Note: the PDK is modified. The flow below ran on ASAP7 with modified .lib files, in which the cells' delays, pin capacitances and power were randomly rescaled. The results are therefore not those of the original ASAP7. The other PDK files (.lef, .gds, wire RC) are unchanged.

File: src/rtl/mem_stage_hs_pkg.sv
// Shared types for the MEM stage: access size, branch condition and FSM state,
// plus the alignment and branch-condition helpers used by the stage.
package mem_stage_pkg;

   typedef enum logic [1:0] {
      SZ_BYTE  = 2'd0,
      SZ_HALF  = 2'd1,
      SZ_WORD  = 2'd2,
      SZ_WORD3 = 2'd3   // unused encoding, behaves as a word access
   } size_e;

   typedef enum logic [2:0] {
      BR_GTZ  = 3'd0,
      BR_EQ   = 3'd1,
      BR_NE   = 3'd2,
      BR_LTZ  = 3'd3,
      BR_GEZ  = 3'd4,
      BR_LEZ  = 3'd5,
      BR_RSV6 = 3'd6,
      BR_RSV7 = 3'd7
   } br_cond_e;

   typedef enum logic [1:0] {
      IDLE = 2'd0,
      REQ  = 2'd1,
      DONE = 2'd2
   } state_e;

   // Half accesses need an even address, word accesses a multiple of four.
   function automatic logic addr_fault(input size_e sz, input logic [1:0] lane);
      case (sz)
         SZ_BYTE: addr_fault = 1'b0;
         SZ_HALF: addr_fault = lane[0];
         default: addr_fault = (lane != 2'b00);
      endcase
   endfunction

   // GTZ keeps the legacy "positive" test on the zero/negative flags.
   function automatic logic branch_taken(input br_cond_e cond, input logic zero,
                                         input logic neg);
      case (cond)
         BR_GTZ:  branch_taken = ~zero & ~neg;
         BR_EQ:   branch_taken = zero;
         BR_NE:   branch_taken = ~zero;
         BR_LTZ:  branch_taken = neg;
         BR_GEZ:  branch_taken = ~neg;
         BR_LEZ:  branch_taken = zero | neg;
         default: branch_taken = 1'b0;
      endcase
   endfunction

endpackage

File: src/rtl/mem_stage_hs_lane_align.sv
// Byte-lane helper: byte enables and replicated store data for a sub-word
// store, and lane extraction with sign/zero extension for a sub-word load.
module mem_lane_align
   import mem_stage_pkg::*;
#(
   parameter  int unsigned DATA_W = 32,
   localparam int unsigned BE_W   = DATA_W / 8
) (
   input  logic [1:0]        size,
   input  logic [1:0]        lane,
   input  logic [DATA_W-1:0] store_data,
   input  logic [DATA_W-1:0] load_data,
   input  logic              load_unsigned,
   output logic [BE_W-1:0]   be,
   output logic [DATA_W-1:0] wdata,
   output logic [DATA_W-1:0] load_ext
);

   size_e             sz;
   logic [DATA_W-1:0] shifted;

   assign sz = size_e'(size);

   // Store side: enables cover the addressed lanes, data is copied to every lane
   always_comb begin
      be    = '1;
      wdata = store_data;
      case (sz)
         SZ_BYTE: begin
            be = BE_W'(1) << lane;
            for (int unsigned i = 0; i < BE_W; i++) wdata[i*8 +: 8] = store_data[7:0];
         end
         SZ_HALF: begin
            be = BE_W'(3) << lane;
            for (int unsigned i = 0; i < BE_W; i++) wdata[i*8 +: 8] = store_data[(i%2)*8 +: 8];
         end
         default: ;
      endcase
   end

   // Load side: addressed lane moved down to bit 0, then extended
   always_comb begin
      shifted  = load_data >> {lane, 3'b000};
      load_ext = shifted;
      case (sz)
         SZ_BYTE: load_ext = {{(DATA_W-8){~load_unsigned & shifted[7]}}, shifted[7:0]};
         SZ_HALF: load_ext = {{(DATA_W-16){~load_unsigned & shifted[15]}}, shifted[15:0]};
         default: ;
      endcase
   end

endmodule

File: src/rtl/mem_stage_hs.sv
// Pipeline MEM stage with a req/ready data-memory handshake, byte-lane
// stores, extended loads, selectable branch condition and stall back-pressure.
module mem_stage_hs
   import mem_stage_pkg::*;
#(
   parameter  int unsigned DATA_W   = 32,
   parameter  int unsigned ADDR_W   = 11,
   parameter  int unsigned MAX_WAIT = 15,
   localparam int unsigned BE_W     = DATA_W / 8
) (
   input  logic              clk,
   input  logic              reset,
   input  logic              in_valid,
   input  logic [DATA_W-1:0] alu_result,
   input  logic [DATA_W-1:0] store_data,
   input  logic              mem_write,
   input  logic              mem_read,
   input  logic              branch,
   input  logic [2:0]        br_cond,
   input  logic [1:0]        size,
   input  logic              load_unsigned,
   input  logic              zero_mem,
   input  logic              negative_mem,
   output logic              dmem_req,
   output logic              dmem_we,
   output logic [ADDR_W-1:0] dmem_addr,
   output logic [BE_W-1:0]   dmem_be,
   output logic [DATA_W-1:0] dmem_wdata,
   input  logic [DATA_W-1:0] dmem_rdata,
   input  logic              dmem_ready,
   output logic [DATA_W-1:0] read_data,
   output logic [DATA_W-1:0] reg_data,
   output logic              branch_sel,
   output logic              out_valid,
   output logic              stall,
   output logic              misaligned,
   output logic              timeout
);

   localparam int unsigned     CNT_W   = (MAX_WAIT < 1) ? 1 : $clog2(MAX_WAIT + 1);
   localparam logic [CNT_W-1:0] CNT_MAX = CNT_W'(MAX_WAIT);

   state_e            state;
   logic [CNT_W-1:0]  wait_cnt;

   // Context of the instruction whose memory access is in flight
   logic              p_load;
   logic [1:0]        p_size;
   logic [1:0]        p_lane;
   logic              p_unsigned;
   logic [DATA_W-1:0] p_result;
   logic              p_branch;

   logic [1:0]        lane;
   logic              mem_op;
   logic              fault;
   logic              take;
   logic              accept;
   logic              take_br;
   logic [1:0]        al_size;
   logic [1:0]        al_lane;
   logic              al_unsigned;
   logic [BE_W-1:0]   al_be;
   logic [DATA_W-1:0] al_wdata;
   logic [DATA_W-1:0] al_load;

   assign lane    = alu_result[1:0];
   assign mem_op  = mem_read | mem_write;
   assign fault   = mem_op & addr_fault(size_e'(size), lane);
   assign take    = in_valid & (state != REQ);
   assign accept  = take & mem_op & ~fault;
   assign take_br = branch & branch_taken(br_cond_e'(br_cond), zero_mem, negative_mem);

   assign stall    = (state == REQ) | accept;
   assign dmem_req = (state == REQ);

   // One lane aligner serves both directions: live inputs while accepting a
   // store, captured size/lane while the load response is arriving.
   assign al_size     = (state == REQ) ? p_size     : size;
   assign al_lane     = (state == REQ) ? p_lane     : lane;
   assign al_unsigned = (state == REQ) ? p_unsigned : load_unsigned;

   mem_lane_align #(.DATA_W(DATA_W)) u_align (
      .size          (al_size),
      .lane          (al_lane),
      .store_data    (store_data),
      .load_data     (dmem_rdata),
      .load_unsigned (al_unsigned),
      .be            (al_be),
      .wdata         (al_wdata),
      .load_ext      (al_load)
   );

   // Handshake FSM with registered results, wait counter and sticky timeout
   always_ff @(posedge clk) begin
      if (reset) begin
         state      <= IDLE;
         wait_cnt   <= '0;
         timeout    <= 1'b0;
         out_valid  <= 1'b0;
         misaligned <= 1'b0;
         branch_sel <= 1'b0;
         read_data  <= '0;
         reg_data   <= '0;
         dmem_we    <= 1'b0;
         dmem_addr  <= '0;
         dmem_be    <= '0;
         dmem_wdata <= '0;
         p_load     <= 1'b0;
         p_size     <= '0;
         p_lane     <= '0;
         p_unsigned <= 1'b0;
         p_result   <= '0;
         p_branch   <= 1'b0;
      end else begin
         out_valid  <= 1'b0;
         misaligned <= 1'b0;
         branch_sel <= 1'b0;
         case (state)
            IDLE, DONE: begin
               state <= IDLE;
               if (accept) begin
                  state      <= REQ;
                  wait_cnt   <= '0;
                  dmem_we    <= mem_write;
                  dmem_addr  <= {alu_result[ADDR_W-1:2], 2'b00};
                  dmem_be    <= mem_write ? al_be : '1;
                  dmem_wdata <= al_wdata;
                  p_load     <= ~mem_write;
                  p_size     <= size;
                  p_lane     <= lane;
                  p_unsigned <= load_unsigned;
                  p_result   <= alu_result;
                  p_branch   <= take_br;
               end else if (take) begin
                  out_valid  <= 1'b1;
                  misaligned <= fault;
                  branch_sel <= take_br & ~fault;
                  reg_data   <= alu_result;
                  read_data  <= '0;
               end
            end
            REQ: begin
               if (dmem_ready) begin
                  state      <= DONE;
                  out_valid  <= 1'b1;
                  branch_sel <= p_branch;
                  reg_data   <= p_result;
                  read_data  <= p_load ? al_load : '0;
               end else if (wait_cnt != CNT_MAX) begin
                  wait_cnt <= wait_cnt + CNT_W'(1);
                  if (wait_cnt == CNT_W'(MAX_WAIT - 1)) timeout <= 1'b1;
               end
            end
            default: state <= IDLE;
         endcase
      end
   end

endmodule

File: config.mk
export PLATFORM = asap7
export DESIGN_NAME = mem_stage_hs
export DESIGN_NICKNAME = d
export VERILOG_FILES = /design/src/rtl/mem_stage_hs_pkg.sv /design/src/rtl/mem_stage_hs_lane_align.sv /design/src/rtl/mem_stage_hs.sv
export SDC_FILE = /design/constraint.sdc
export NUM_CORES = 1
export LEC_CHECK = 0
export ABC_AREA = 1
export BUFFER_PORTS_ARGS = -buffer_cell BUFx4_ASAP7_75t_R
export CAP_MARGIN = 20
export CORE_UTILIZATION = 45
export CORNER = TC
export DETAILED_ROUTE_END_ITERATION = 12
export GPL_ROUTABILITY_DRIVEN = 0
export PLACE_DENSITY = 0.72
export SLEW_MARGIN = 20
export SYNTH_ARGS = -nofsm -noshare
export SYNTH_HDL_FRONTEND = slang
export SYNTH_SLANG_ARGS = --single-unit
export TC_NLDM_LIB_FILES = /design/modified/asap7sc7p5t_AO_RVT_TT_nldm_211120.lib /design/modified/asap7sc7p5t_INVBUF_RVT_TT_nldm_220122.lib /design/modified/asap7sc7p5t_OA_RVT_TT_nldm_211120.lib /design/modified/asap7sc7p5t_SIMPLE_RVT_TT_nldm_211120.lib /design/modified/asap7sc7p5t_SEQ_RVT_TT_nldm_220123.lib
File: constraint.sdc
# times in ps, capacitances in fF
create_clock -name clk -period 420 [get_ports clk]
set_input_delay 84 -clock clk [delete_from_list [all_inputs] [get_ports clk]]
set_output_delay 84 -clock clk [all_outputs]
set_load 2 [all_outputs]
File: asap7_excerpts/config.mk
# From asap7/config.mk (excerpt)
# The design's config.mk overrides what is set with ?=.
export DONT_USE_CELLS          = *x1p*_ASAP7* *xp*_ASAP7*
export DONT_USE_CELLS          += SDF* ICG*
export MIN_ROUTING_LAYER       ?= M2
export MIN_CLK_ROUTING_LAYER   ?= M4
export MAX_ROUTING_LAYER       ?= M7
File: asap7_excerpts/tech.lef
# From asap7/lef/asap7_tech_1x_201209.lef (excerpt)
LAYER M2
  TYPE ROUTING ;
  DIRECTION HORIZONTAL ;
  WIDTH 0.018 ;
  PITCH 0.045 0.036 ;
END M2
LAYER M3
  TYPE ROUTING ;
  DIRECTION VERTICAL ;
  PITCH 0.036 ;
  WIDTH 0.018 ;
END M3
LAYER M4
  TYPE ROUTING ;
  DIRECTION HORIZONTAL ;
  PITCH 0.048 ;
  WIDTH 0.024 ;
END M4
LAYER M5
  TYPE ROUTING ;
  DIRECTION VERTICAL ;
  PITCH 0.048 ;
  WIDTH 0.024 ;
END M5
LAYER M6
  TYPE ROUTING ;
  DIRECTION HORIZONTAL ;
  PITCH 0.064 ;
  WIDTH 0.032 ;
END M6
LAYER M7
  TYPE ROUTING ;
  DIRECTION VERTICAL ;
  PITCH 0.064 ;
  WIDTH 0.032 ;
  TYPE ROUTING ;
  DIRECTION VERTICAL ;
END M7
# From asap7/lef/asap7sc7p5t_28_R_1x_220121a.lef (excerpt)
SITE asap7sc7p5t
  CLASS CORE ;
  SIZE 0.054 BY 0.270 ;
END asap7sc7p5t
File: asap7_excerpts/setRC.tcl
# From asap7/setRC.tcl (excerpt)
# Resistance in kohm and capacitance in fF, per um of wire. Final timing uses extracted values instead.
set_layer_rc -layer M2 -resistance 4.62311E-02 -capacitance 1.84542E-01
set_layer_rc -layer M3 -resistance 3.63251E-02 -capacitance 1.53955E-01
set_layer_rc -layer M4 -resistance 2.03083E-02 -capacitance 1.89434E-01
set_layer_rc -layer M5 -resistance 1.93005E-02 -capacitance 1.71593E-01
set_layer_rc -layer M6 -resistance 1.18619E-02 -capacitance 1.76146E-01
set_layer_rc -layer M7 -resistance 1.25311E-02 -capacitance 1.47030E-01
set_wire_rc -signal -resistance 3.23151E-02 -capacitance 1.73323E-01
set_wire_rc -clock -resistance 5.13971E-02 -capacitance 1.44549E-01
File: asap7_excerpts/modified/cells.lib
/* modified .lib (not the original values) */
/* An excerpt, not the whole library; the values are the modified ones that the flow read. It holds,
   for a selection of cell families, the type with the most total area after synthesis of run 1. It
   also covers part of the worst setup path after layout of run 1. Some of that path's arcs have
   their delay table, with only the index points near the path's slews and loads. Where several
   tables fit an arc's edges, the slowest sets its delay; tables that set no delay on this path are
   left out. Further tables are examples, with their first few index points only. Units and nominal
   conditions, the same in each file, are given once. Other cells, attributes and tables are
   omitted. */
/* /design/modified/asap7sc7p5t_AO_RVT_TT_nldm_211120.lib (modified) */
library (asap7sc7p5t_AO_RVT_TT_nldm_211120) {
  delay_model : table_lookup;
  capacitive_load_unit (1,ff);
  leakage_power_unit : "1pW";
  time_unit : "1ps";
  voltage_unit : "1V";
  nom_voltage : 0.7;
  lu_table_template (delay_template_7x7_x1) {
    variable_1 : input_net_transition;
    variable_2 : total_output_net_capacitance;
  }
  power_lut_template (power_template_7x7_x1) {
    variable_1 : input_transition_time;
    variable_2 : total_output_net_capacitance;
  }
  cell (AOI21x1_ASAP7_75t_R) {
    area : 0.11664;
    leakage_power () {
      value : 143.464;
    }
    pin (Y) {
      direction : output;
      function : "(!A1 * !B) + (!A2 * !B)";
      timing () {
        related_pin : "B";
        timing_sense : negative_unate;
        timing_type : combinational;
        when : "(A1 * !A2)";
        cell_rise (delay_template_7x7_x1) {
          index_1 ("10, 20, 40");
          index_2 ("1.44, 2.88");
          values ( \
            "24.9903, 34.7001", \
            "30.4693, 40.0676", \
            "39.5969, 51.1477" \
          );
        }
      }
      internal_power () {
        related_pin : "B";
        when : "(!A1 * !A2)";
        rise_power (power_template_7x7_x1) {
          index_1 ("5, 10, 20");
          index_2 ("0.36, 0.72");
          values ( \
            "0.210535, 0.213811", \
            "0.205767, 0.209841", \
            "0.205549, 0.205499" \
          );
        }
      }
    }
    pin (A1) {
      direction : input;
      capacitance : 0.801014;
      rise_capacitance : 0.791158;
      fall_capacitance : 0.801014;
    }
    pin (A2) {
      direction : input;
      capacitance : 0.693568;
      rise_capacitance : 0.693568;
      fall_capacitance : 0.692975;
    }
    pin (B) {
      direction : input;
      capacitance : 0.816746;
      rise_capacitance : 0.816746;
      fall_capacitance : 0.815328;
    }
  }
}
/* /design/modified/asap7sc7p5t_INVBUF_RVT_TT_nldm_220122.lib (modified) */
library (asap7sc7p5t_INVBUF_RVT_TT_nldm_211120) {
  lu_table_template (delay_template_7x7_x1) {
    variable_1 : input_net_transition;
    variable_2 : total_output_net_capacitance;
  }
  cell (BUFx2_ASAP7_75t_R) {
    area : 0.0729;
    leakage_power () {
      value : 207.368;
    }
    pin (Y) {
      direction : output;
      function : "A";
    }
    pin (A) {
      direction : input;
      capacitance : 0.379338;
      rise_capacitance : 0.379338;
      fall_capacitance : 0.379303;
    }
  }
  cell (BUFx6f_ASAP7_75t_R) {
    area : 0.1458;
    pin (Y) {
      direction : output;
      function : "A";
      timing () {
        related_pin : "A";
        timing_sense : positive_unate;
        timing_type : combinational;
        cell_rise (delay_template_7x7_x1) {
          index_1 ("20, 40, 80");
          index_2 ("2.88, 5.76, 11.52");
          values ( \
            "22.4871, 25.2307, 30.0653", \
            "28.1697, 30.9974, 35.8851", \
            "35.9183, 38.8787, 43.8515" \
          );
        }
      }
    }
    pin (A) {
      direction : input;
      capacitance : 0.854038;
      rise_capacitance : 0.8532;
      fall_capacitance : 0.854038;
    }
  }
  cell (INVx1_ASAP7_75t_R) {
    area : 0.04374;
    leakage_power () {
      value : 42.4618;
    }
    pin (Y) {
      direction : output;
      function : "!A";
    }
    pin (A) {
      direction : input;
      capacitance : 0.526939;
      rise_capacitance : 0.526939;
      fall_capacitance : 0.5267;
    }
  }
  cell (INVx6_ASAP7_75t_R) {
    area : 0.11664;
    pin (Y) {
      direction : output;
      function : "!A";
      timing () {
        related_pin : "A";
        timing_sense : negative_unate;
        timing_type : combinational;
        cell_fall (delay_template_7x7_x1) {
          index_1 ("5, 10, 20, 40");
          index_2 ("5.76, 11.52");
          values ( \
            "7.21904, 10.7166", \
            "9.13867, 12.5261", \
            "11.8856, 16.3157", \
            "15.6683, 21.6737" \
          );
        }
      }
    }
    pin (A) {
      direction : input;
      capacitance : 2.96007;
      rise_capacitance : 2.96007;
      fall_capacitance : 2.95921;
    }
  }
}
/* /design/modified/asap7sc7p5t_OA_RVT_TT_nldm_211120.lib (modified) */
library (asap7sc7p5t_OA_RVT_TT_nldm_211120) {
  lu_table_template (delay_template_7x7_x1) {
    variable_1 : input_net_transition;
    variable_2 : total_output_net_capacitance;
  }
  power_lut_template (power_template_7x7_x1) {
    variable_1 : input_transition_time;
    variable_2 : total_output_net_capacitance;
  }
  cell (OAI21x1_ASAP7_75t_R) {
    area : 0.11664;
    leakage_power () {
      value : 197.52;
    }
    pin (Y) {
      direction : output;
      function : "(!A1 * !A2) + (!B)";
      timing () {
        related_pin : "A1";
        timing_sense : negative_unate;
        timing_type : combinational;
        cell_fall (delay_template_7x7_x1) {
          index_1 ("10, 20, 40, 80");
          index_2 ("0.72, 1.44, 2.88");
          values ( \
            "13.261, 16.5339, 22.8721", \
            "15.7964, 19.6261, 26.3948", \
            "19.599, 24.2841, 32.2541", \
            "24.5457, 30.7729, 40.9124" \
          );
        }
      }
      timing () {
        related_pin : "A2";
        timing_sense : negative_unate;
        timing_type : combinational;
        cell_fall (delay_template_7x7_x1) {
          index_1 ("20, 40, 80, 160");
          index_2 ("2.88, 5.76");
          values ( \
            "26.9571, 39.342", \
            "33.183, 46.6599", \
            "42.4065, 58.4026", \
            "55.0318, 75.7529" \
          );
        }
      }
      internal_power () {
        related_pin : "B";
        when : "(!A1 * A2)";
        rise_power (power_template_7x7_x1) {
          index_1 ("5, 10, 20");
          index_2 ("0.72, 1.44, 2.88");
          values ( \
            "0.193809, 0.195891, 0.199236", \
            "0.188164, 0.191934, 0.193304", \
            "0.185711, 0.186812, 0.191159" \
          );
        }
      }
    }
    pin (A1) {
      direction : input;
      capacitance : 0.8343;
      rise_capacitance : 0.8343;
      fall_capacitance : 0.822788;
    }
    pin (A2) {
      direction : input;
      capacitance : 0.714373;
      rise_capacitance : 0.714373;
      fall_capacitance : 0.714317;
    }
    pin (B) {
      direction : input;
      capacitance : 0.938018;
      rise_capacitance : 0.936413;
      fall_capacitance : 0.938018;
    }
  }
}
/* /design/modified/asap7sc7p5t_SIMPLE_RVT_TT_nldm_211120.lib (modified) */
library (asap7sc7p5t_SIMPLE_RVT_TT_nldm_211120) {
  lu_table_template (delay_template_7x7_x1) {
    variable_1 : input_net_transition;
    variable_2 : total_output_net_capacitance;
  }
  cell (AND3x1_ASAP7_75t_R) {
    area : 0.08748;
    leakage_power () {
      value : 114.866;
    }
    pin (Y) {
      direction : output;
      function : "(A * B * C)";
      timing () {
        related_pin : "A";
        timing_sense : positive_unate;
        timing_type : combinational;
        cell_rise (delay_template_7x7_x1) {
          index_1 ("5, 10, 20");
          index_2 ("0.72, 1.44, 2.88");
          values ( \
            "28.6932, 33.6481, 42.122", \
            "30.3907, 35.4076, 43.7841", \
            "34.1453, 39.018, 47.477" \
          );
        }
      }
    }
    pin (A) {
      direction : input;
      capacitance : 0.460009;
      rise_capacitance : 0.4595;
      fall_capacitance : 0.460009;
    }
    pin (B) {
      direction : input;
      capacitance : 0.431352;
      rise_capacitance : 0.431352;
      fall_capacitance : 0.422059;
    }
    pin (C) {
      direction : input;
      capacitance : 0.430786;
      rise_capacitance : 0.430786;
      fall_capacitance : 0.420636;
    }
  }
  cell (NAND2x1_ASAP7_75t_R) {
    area : 0.08748;
    leakage_power () {
      value : 114.957;
    }
    pin (Y) {
      direction : output;
      function : "(!A) + (!B)";
    }
    pin (A) {
      direction : input;
      capacitance : 0.970379;
      rise_capacitance : 0.970379;
      fall_capacitance : 0.934892;
    }
    pin (B) {
      direction : input;
      capacitance : 0.970524;
      rise_capacitance : 0.969066;
      fall_capacitance : 0.970524;
    }
  }
  cell (NAND2x2_ASAP7_75t_R) {
    area : 0.1458;
    pin (Y) {
      direction : output;
      function : "(!A) + (!B)";
      timing () {
        related_pin : "A";
        timing_sense : negative_unate;
        timing_type : combinational;
        cell_rise (delay_template_7x7_x1) {
          index_1 ("20, 40, 80");
          index_2 ("1.44, 2.88, 5.76");
          values ( \
            "24.5644, 29.3433, 38.5214", \
            "33.2689, 39.6949, 50.3752", \
            "45.3777, 54.4496, 68.8387" \
          );
        }
      }
    }
    pin (A) {
      direction : input;
      capacitance : 1.88361;
      rise_capacitance : 1.88361;
      fall_capacitance : 1.81059;
    }
    pin (B) {
      direction : input;
      capacitance : 1.99873;
      rise_capacitance : 1.99738;
      fall_capacitance : 1.99873;
    }
  }
  cell (NOR2x1_ASAP7_75t_R) {
    area : 0.08748;
    leakage_power () {
      value : 100.117;
    }
    pin (Y) {
      direction : output;
      function : "(!A * !B)";
      timing () {
        related_pin : "A";
        timing_sense : negative_unate;
        timing_type : combinational;
        cell_rise (delay_template_7x7_x1) {
          index_1 ("5, 10, 20");
          index_2 ("0.72, 1.44");
          values ( \
            "14.0542, 18.3027", \
            "16.3311, 20.6131", \
            "19.9461, 24.711" \
          );
        }
      }
    }
    pin (A) {
      direction : input;
      capacitance : 1.02139;
      rise_capacitance : 0.983018;
      fall_capacitance : 1.02139;
    }
    pin (B) {
      direction : input;
      capacitance : 1.03752;
      rise_capacitance : 1.03752;
      fall_capacitance : 1.035;
    }
  }
  cell (OR3x1_ASAP7_75t_R) {
    area : 0.08748;
    leakage_power () {
      value : 106.689;
    }
    pin (Y) {
      direction : output;
      function : "(A) + (B) + (C)";
      timing () {
        related_pin : "A";
        timing_sense : positive_unate;
        timing_type : combinational;
        cell_rise (delay_template_7x7_x1) {
          index_1 ("5, 10, 20");
          index_2 ("0.72, 1.44");
          values ( \
            "19.2918, 23.7292", \
            "21.7216, 26.1506", \
            "25.8903, 30.3301" \
          );
        }
      }
    }
    pin (A) {
      direction : input;
      capacitance : 0.467292;
      rise_capacitance : 0.467292;
      fall_capacitance : 0.465635;
    }
    pin (B) {
      direction : input;
      capacitance : 0.436919;
      rise_capacitance : 0.427977;
      fall_capacitance : 0.436919;
    }
    pin (C) {
      direction : input;
      capacitance : 0.437145;
      rise_capacitance : 0.427369;
      fall_capacitance : 0.437145;
    }
  }
  cell (TIELOx1_ASAP7_75t_R) {
    area : 0.04374;
    leakage_power () {
      value : 1.92048;
    }
    pin (L) {
      direction : output;
      function : "0";
    }
  }
  cell (XOR2x2_ASAP7_75t_R) {
    area : 0.16038;
    leakage_power () {
      value : 193.829;
    }
    pin (Y) {
      direction : output;
      function : "(A * !B) + (!A * B)";
      timing () {
        related_pin : "A";
        timing_sense : positive_unate;
        timing_type : combinational;
        when : "!B";
        cell_rise (delay_template_7x7_x1) {
          index_1 ("5, 10");
          index_2 ("1.44, 2.88");
          values ( \
            "33.8201, 39.5558", \
            "35.5912, 41.323" \
          );
        }
      }
    }
    pin (A) {
      direction : input;
      capacitance : 0.745878;
      rise_capacitance : 0.679709;
      fall_capacitance : 0.745878;
    }
    pin (B) {
      direction : input;
      capacitance : 0.787345;
      rise_capacitance : 0.787345;
      fall_capacitance : 0.781113;
    }
  }
}
/* /design/modified/asap7sc7p5t_SEQ_RVT_TT_nldm_220123.lib (modified) */
library (asap7sc7p5t_SEQ_RVT_TT_nldm_220123) {
  lu_table_template (delay_template_7x7) {
    variable_1 : input_net_transition;
    variable_2 : total_output_net_capacitance;
  }
  power_lut_template (passive_power_template_7x1) {
    variable_1 : input_transition_time;
  }
  cell (DFFHQNx1_ASAP7_75t_R) {
    area : 0.2916;
    leakage_power () {
      value : 252.711;
    }
    pin (QN) {
      direction : output;
      function : "IQN";
      timing () {
        related_pin : "CLK";
        timing_sense : non_unate;
        timing_type : rising_edge;
        cell_rise (delay_template_7x7) {
          index_1 ("10, 20, 40");
          index_2 ("2.88, 5.76");
          values ( \
            "78.0133, 94.9117", \
            "82.152, 99.0517", \
            "89.021, 105.915" \
          );
        }
      }
    }
    pin (CLK) {
      direction : input;
      capacitance : 0.398778;
      rise_capacitance : 0.398552;
      fall_capacitance : 0.398778;
      internal_power () {
        when : "(!D * !QN)";
        fall_power (passive_power_template_7x1) {
          index_1 ("5, 10, 20");
          values ( \
            "0.556622, 0.553293, 0.547571" \
          );
        }
      }
    }
    pin (D) {
      direction : input;
      capacitance : 0.46941;
      rise_capacitance : 0.46941;
      fall_capacitance : 0.466793;
    }
    ff (IQN,IQNN) {
      clocked_on : "CLK";
      next_state : "!D";
    }
  }
}
Results with the modified .lib:
; ---- Use of the excerpt's cells after synthesis of run 1
[synth_cells_by_type]
columns = lib_cell, count, area_um2
row1 = DFFHQNx1, 148, 43.157
row2 = AOI21x1, 157, 18.312
row3 = OAI21x1, 96, 11.197
row4 = INVx1, 173, 7.567
row5 = BUFx2, 93, 6.780
row6 = NAND2x1, 69, 6.036
row7 = NOR2x1, 63, 5.511
row8 = AND3x1, 53, 4.636
row9 = OR3x1, 15, 1.312
row10 = BUFx6f, 3, 0.437
row11 = NAND2x2, 2, 0.292
row12 = XOR2x2, 1, 0.160
row13 = TIELOx1, 1, 0.044
row14 = types not in the excerpt (15), 166, 16.650
row15 = all cells, 1040, 122.093

; ---- Slew, load and delay along the final worst setup path of run 1
; With extracted wires. A load is pins plus wire; the timer also models wire resistance, so a delay can differ from the table's value at that load.
[layout_launch]
kind = flip-flop to flip-flop
launch_clock_arrival_ps = 86.6
[layout_path_arcs]
columns = lib_cell, pins, edges, wire_delay_in_ps, in_slew_ps, load_cap_fF, arc_delay_ps, out_arrival_ps
row1 = DFFHQNx1, CLK -> QN, rise -> rise, 0.0, 17.7, 3.76, 86.3, 172.9
row2 = BUFx6f, A -> Y, rise -> rise, 0.2, 57.7, 3.35, 31.9, 205.0
row3 = INVx6, A -> Y, rise -> fall, 0.4, 12.7, 6.82, 10.1, 215.6
row4 = OAI21x1, A2 -> Y, fall -> rise, 1.1, 13.0, 0.97, 20.3, 236.9
row5 = OAI21x1, B -> Y, rise -> fall, 0.1, 27.8, 2.11, 28.6, 265.6
row6 = BUFx6f, A -> Y, fall -> fall, 0.1, 33.4, 4.27, 29.9, 295.7
row7 = AOI21x1, B -> Y, fall -> rise, 0.4, 12.1, 1.84, 28.8, 324.9
row8 = OAI21x1, A2 -> Y, rise -> fall, 0.2, 40.9, 2.88, 33.3, 358.4
row9 = NAND2x2, A -> Y, fall -> rise, 0.2, 40.9, 2.34, 37.6, 396.2
row10 = BUFx6f, A -> Y, rise -> rise, 0.2, 37.8, 8.45, 32.0, 428.4
row11 = OAI21x1, A1 -> Y, rise -> fall, 1.1, 21.2, 1.15, 18.3, 447.8
row12 = AOI21x1, A1 -> Y, fall -> rise, 0.2, 32.7, 0.60, 24.6, 472.6
[layout_path_end]
t_arrival_ps = 472.6
t_required_ps = 480.2
setup_slack_ps = 7.6

Results with the modified .lib:
==> results of run 1 <==
[repair_timing]
item | in CTS | in global routing
resized for setup | 8 | 7
setup buffers | 6 | 6
pin swaps | 7 | 37
endpoints found under the setup margin | 62 | 29
gates cloned | 0 | 1
[cell usage in the layout (no fill, tap or decap), types with 15 or more instances in the layout]
cell / Yosys / routed
AND3x1: 53 / 51
AO21x1: 80 / 80
AOI21x1: 157 / 157
BUFx10: 0 / 16
BUFx4: 3 / 226
BUFx6f: 3 / 62
DFFHQNx1: 148 / 148
INVx1: 173 / 172
NAND2x1: 69 / 67
NOR2x1: 63 / 62
OA21x2: 41 / 41
OAI21x1: 96 / 96
OR3x1: 15 / 15
[state kept, by name, summed over array words and instances, names as in the netlist, 2 cells and up]
register	count
dmem_wdata	32
read_data	32
reg_data	32
p_result	31
dmem_be	4
wait_cnt	4
p_size	2
state	2
[worst max-delay path by stage]
stage | from | endpoint | slack (ps) | cells after the start
finish | state[1] | read_data[16] | 8 | 11
global route | state[1] | read_data[16] | -9 | 11
CTS | state[1] | stall | -4 | 6
detailed placement | state[1] | read_data[14] | -22 | 8
global placement | state[1] | read_data[10] | -12 | 8
floorplan | state[0] | read_data[21] | 7 | 11
[routing by layer]
layer | routed length (um) | up-vias | GRT usage (%)
M1 | - | 3720 | -
M4 | 284 | 156 | 4.745
M6 | 0 | 0 | 0
M5 | 154 | 0 | 3.734
M3 | 1305 | 499 | 19.33
M2 | 1062 | 4727 | 21.70
M7 | 0 | - | 0
[per-stage QoR]
stage               area, um^2  util, %  cells
global placement         147.6    55.48   1329
floorplan                122.1        -   1041
detailed placement       147.6    55.48   1329
CTS                      154.9    58.26   1367
finish                   155.7    58.56   1372
global route             155.7    58.56   1372
[power by group through the flow]
stage	Sequential [uW]	Combinational, uW	Clock [uW]
finish	460	269	392
CTS	461	267	397
global placement	475	262	0
global route	461	283	410
detailed placement	475	262	0
floorplan	472	165	0
[cell families (layout without fill, tap and decap cells)]
logic type / after synthesis / count (layout) / synth area share, %
XOR/XNOR: 1 / 1 / 0.1314
AO/OA/AOI/OAI: 384 / 384 / 34.93
other: 1 / 2 / 0.03583
buffers and inverters: 284 / 495 / 13.29
AND/OR/NAND/NOR: 222 / 222 / 16.26
flip-flops: 148 / 148 / 35.35
[final cells by class]
type                    count  share of cell area [%]
clock buffers              20                   2.668
clock inverters            12                   1.245
inverters                 176                   5.037
multi-input cells         607                   40.50
flip-flops and latches    148                   27.71
well taps                 120                   2.247
tie cells                   2                 0.05617
repair buffers            287                   20.53
==> metrics.md, run 1 <==
| Metric | Value |
|---|---|
| Crit start category | `flip-flop` |
| Fillers | `1,403` |
| Register area share after synthesis | `35.35%` |
| Peak VDD IR | `4.453 mV` |
| Data required time of the critical path | `480 ps` |
| Endpoints failing setup | `0` |
| Register bit total from synthesis | `148` |
| Post-synth top cells | `INVx1, AOI21x1, DFFHQNx1, OAI21x1, BUFx2` |
| Multi-input gate area | `63.07 um^2` |
| Synth top area share | `35.35%` |
| Most common cell on crit path | `OAI21x1` |
| Seq. cell area | `43.16 um^2` |
| Status | `completed` |
| Gr usage total | `10.06%` |
| IO Port Bufs | `226` |
| Ant diodes | `0` |
| Routed vias/inst | `6.634` |
| Total Die Area | `341.2 um^2` |
| Root Driver | `BUFx4` |
| R2R Setup Slk | `8 ps` |
| Clock sink count | `148` |
| Slowest CP cell | `DFFHQNx1` |
| Largest net degree at the start of global routing | `52` |
| Top post-synthesis cells by area | `DFFHQNx1, AOI21x1, OAI21x1, INVx1, AO21x1` |
| Layout area overhead | `27.55%` |
| Hold EP | `state[1]` |
| Share of cells above drive strength 1 | `30.83%` |
| Initial Util | `45.91%` |
| R2R depth | `11` |
| H-tree depth | `4` |
| Core Footprint | `265.9 um^2` |
| WHS Path Cells | `2` |
| Worst hold path type | `in -> reg` |
| Area leader, netlist | `DFFHQNx1` |
| First-pass GRT wire length | `4.444 mm` |
| Leakage power | `0.1902 uW` |
| Worst Skew | `4.917 ps` |
| Tot Pwr | `1121 uW` |
| Fin Setup TNS | `0 ps` |
| Rows | `60` |
| Setup Crit Path Kind | `reg -> reg` |
| Global route total overflow | `0` |
| Hold Fails Final Rpt | `0` |
| Hold Slack | `29.25 ps` |
| Main synth FF type | `DFFHQNx1` |
| DRT antenna net count | `0` |
| Hold-fix buffers, CTS | `0` |
| Critical Path AT | `473 ps` |
| Yosys cell types | `28` |
| Hold path startpoint | `dmem_ready` |
| Max-slew headroom at the worst pin | `58.89%` |
| Pre-CTS WS | `-21.87 ps` |
| CTS Buffer Depth | `2` |
| Die W | `18.47 um` |
| Logic pwr share | `24.0%` |
| Max Freq | `2.425 GHz` |
| Maxcap violations | `0` |
| Chip Height | `18.47 um` |
| DR DRC count | `0` |
| Count leader, synth | `INVx1` |
| Setup ws final | `7.617 ps` |
| Via count | `9,102` |
| Min cycle time layout | `412.4 ps` |
| Worst skew pair latency | `87 ps` |
| Sw frac | `28.46%` |
| NetSw | `318.9 uW` |
| Final worst-path cycle share | `98.19%` |
| Post-Route WL | `2.806 mm` |
| R2r endpoint | `read_data[16]` |
| Clock power share | `34.9%` |
| Ys async rst share | `0%` |
| Worst Tran Pin Value | `131.6 ps` |
| Yosys warning total | `1` |
| Int Power | `801.6 uW` |
| CP bufs+invs | `4` |
| RR Startpoint | `state[1]` |
| RSZ-0062 raised after global routing | `yes` |
| DRT iter0 DRCs | `179` |
| CTS tree | `built` |
| CTS buffer count | `17` |
| Crit path max-delay family | `compound AO/OA/AOI/OAI gates` |
| DP HPWL | `2.171 mm` |
| Critical Path Fanout Max | `8` |
| Worst path max stage delay | `86 ps` |
| Worst-path clk slew | `18 ps` |
| Vias in the first global route | `8,765` |
| Pwr per Cell Area | `7197 nW/um^2` |
| I/O pins | `229` |
| Post-layout nets | `1,350` |
| Syn_area_per_cell | `0.1174 um^2` |
| Synthesized area | `122.1 um^2` |
| Post-Syn Instances | `1,040` |
| Sequential share of power | `41.1%` |
| 1st-pass router iterations | `3` |
| WL/cell | `2.045 um` |
| Slew Viols, Final | `0` |
| Worst setup EP type | `flip-flop` |
| Cell Chain, Critical Path | `BUFx6f -> INVx6 -> OAI21x1 -> OAI21x1 -> BUFx6f -> AOI21x1 -> OAI21x1 -> NAND2x2 -> BUFx6f -> OAI21x1 -> AOI21x1` |
(Power assumes the default switching activity.)
==> inputs of run 2 (changes only) <==
==> constraint.sdc (replaced) <==
# times in ps, capacitances in fF
create_clock -name clk -period 420 [get_ports clk]
set_input_delay 84 -clock clk [delete_from_list [all_inputs] [get_ports clk]]
set_output_delay 84 -clock clk [all_outputs]
set_load 10 [all_outputs]
Results with the modified .lib:
==> metrics.md, run 2 (synthesis gave the netlist of run 1 again) <==
| Metric | Value |
|---|---|
| Status | `completed` |
| Crit path max-delay family | `buffers and inverters` |
| Wl on M2 | `1.028 mm (-3.2%)` |
| Layout area overhead | `28.40%` |
| Sequential share of power | `38.4% (-2.7 points)` |
| Via count | `9,181 (+0.87%)` |
| Max Freq | `2.418 GHz (-0.30%)` |
| Hold EP | `state[1]` |
| DRT antenna net count | `0 (unchanged)` |
| Die W | `18.47 um (unchanged)` |
| Most frequent cells in the layout | `BUFx4, INVx1, AOI21x1` |
| Global route total overflow | `0 (unchanged)` |
| Largest net degree at the start of global routing | `52 (unchanged)` |
| R2r endpoint | `read_data[30]` |
| Slowest CP cell | `AO21x1` |
| First-pass GRT wire length | `4.388 mm (-1.3%)` |
| Endpoints failing setup | `0 (unchanged)` |
| DR DRC count | `0 (unchanged)` |
| CTS buffer count | `17 (unchanged)` |
| Chip Height | `18.47 um (unchanged)` |
| M3 WL | `1.310 mm (+0.38%)` |
| Leakage power | `0.1908 uW (+0.30%)` |
| Setup Crit Path Kind | `in -> out` |
| Clock power share | `33.1% (-1.8 points)` |
| Multi-input gate area | `63.07 um^2 (unchanged)` |
| Critical Path Fanout Max | `4 (-4)` |
| Crit path depth | `8 (-3)` |
| Vias in the first global route | `8,656 (-1.2%)` |
| Post-Route WL | `2.795 mm (-0.39%)` |
| I/O pins | `229 (unchanged)` |
| Sw frac | `32.95% (+4.5 points)` |
| Peak VDD IR | `3.523 mV (-21%)` |
| M4 WL | `304 um (+7.0%)` |
| H-tree depth | `4 (unchanged)` |
| Post-route cell area | `156.8 um^2 (+0.66%)` |
| CP bufs+invs | `4 (unchanged)` |
| Clock sink count | `148 (unchanged)` |
| Worst skew pair latency | `87 ps (about the same)` |
| Gr usage total | `9.921% (-0.14 points)` |
| RSZ-0062 raised after global routing | `yes` |
| Post-layout util | `58.95% (+0.39 points)` |
| CTS tree | `built` |
| Root Driver | `BUFx4` |
| Fin Setup TNS | `0 ps (unchanged)` |
| Worst setup EP type | `primary output` |
| Setup ws final | `6.373 ps (-1.244 ps)` |
| Worst Skew | `4.940 ps (+0.02289 ps)` |
| Worst-path clk slew | `18 ps (about the same)` |
| Worst hold path type | `in -> reg` |
| Int Power | `802.2 uW (about the same)` |
| Total Die Area | `341.2 um^2 (unchanged)` |
| R2R depth | `11 (unchanged)` |
| Critical Path AT | `330 ps (-143 ps)` |
| Worst Tran Pin Value | `113.3 ps (-18.22 ps)` |
| IO Port Bufs | `226 (unchanged)` |
| Core Footprint | `265.9 um^2 (unchanged)` |
| Ant diodes | `0 (unchanged)` |
| Hold path startpoint | `dmem_ready` |
| Maxcap violations | `0 (unchanged)` |
| NetSw | `394.3 uW (+24%)` |
| CTS Buffer Depth | `2 (unchanged)` |
| Max-slew headroom at the worst pin | `64.58% (+5.7 points)` |
| Hold Fails Final Rpt | `0 (unchanged)` |
| Pwr per Cell Area | `7634 nW/um^2 (+6.1%)` |
| Share of cells above drive strength 1 | `31.13% (+0.29 points)` |
| DP HPWL | `2.160 mm (-0.53%)` |
| WHS Path Cells | `2 (unchanged)` |
| R2R Setup Slk | `9 ps (+2 ps)` |
| Seq. cell area | `43.16 um^2 (unchanged)` |
| Rows | `60 (unchanged)` |
| Most common cell after layout, fill and taps aside | `BUFx4` |
| Tot Pwr | `1197 uW (+6.8%)` |
| Routed vias/inst | `6.687 (+0.79%)` |
| Worst path max stage delay | `59 ps (-28 ps)` |
| Crit start category | `input pin` |
| 1st-pass router iterations | `4 (+1)` |
| Logic pwr share | `28.4% (+4.4 points)` |
| Most common cell on crit path | `BUFx6f` |
| Data required time of the critical path | `336 ps (-144 ps)` |
| RR Startpoint | `state[1]` |
| Fillers | `1,425 (+1.6%)` |
| Largest regs | `dmem_wdata (32), read_data (32), reg_data (32)` |
| WL/cell | `2.036 um (-0.46%)` |
| Cell Chain, Critical Path | `BUFx4 -> INVx1 -> OA21x2 -> AO21x1 -> BUFx6f -> NAND2x2 -> NAND2x1 -> BUFx6f` |
| Slew Viols, Final | `0 (unchanged)` |
| Initial Util | `45.91% (unchanged)` |
| DRT iter0 DRCs | `93 (-48%)` |
| Final worst-path cycle share | `98.48% (+0.30 points)` |
| Post-layout nets | `1,351 (+0.074%)` |
| Pre-CTS WS | `-25.23 ps (-3.358 ps)` |
| Min cycle time layout | `413.6 ps (+1.244 ps)` |
| Placed cell areas | `147.7 um^2 (about the same)` |
-- run 2: cell types whose count changed in the layout (fill, tap and decap cells not counted) --
cell          before  now
BUFx4f             1    0
INVx6              5    4
CKINVDCx6p67       1    3
CKINVDCx8          0    1
INVx2              3    6
INVx4              3    2
BUFx12f            0    1
INVx3              0    1
BUFx10            16   17
INVx1            172  169
INVx5              1    0
BUFx6f            62   61
-- run 2: worst max path at each step --
stage / slack (ps) / endpoint / start
global route: -10 / stall / state[0]
finish: 6 / stall / size[1]
global placement: -14 / read_data[10] / state[1]
floorplan: 7 / read_data[21] / state[0]
CTS: 1 / stall / state[0]
detailed placement: -25 / read_data[12] / state[1]
-- run 2: power groups by stage --
stage,Sequential [uW],Clock (uW),Combinational (uW)
finish,460,396,340
global route,461,415,355
CTS,460,402,336
detailed placement,475,0,332
global placement,475,0,331
floorplan,472,0,233
-- run 2: stage by stage --
stage | hold slack [ps] | std cells
after global placement | 71.46 | 1330
after floorplan | 69.46 | 1041
after global routing | 23.29 | 1373
after CTS | 26.09 | 1366
after detailed placement | 72.26 | 1330
final | 29.58 | 1373
-- run 2: area by class of cell --
cell class	count	share of cell area, %
multi-input cells	607	40.23
clock buffers	19	2.558
flip-flops and latches	148	27.53
clock inverters	13	1.767
repair buffers	288	20.62
well taps	120	2.232
inverters	176	5.004
tie cells	2	0.05580
-- run 2: metal layers --
layer | GRT usage, % | vias up
M7 | 0 | -
M6 | 0 | 6
M5 | 3.711 | 6
M4 | 4.916 | 145
M3 | 19.03 | 497
M2 | 21.20 | 4805
M1 | - | 3722
-- run 2: timing repair --
item,in CTS,in global routing
cloned,0,1
hold buffers,0,0
setup endpoints to repair,56,34
setup buffers,5,6
pin swaps,5,16
gates resized for setup,8,10
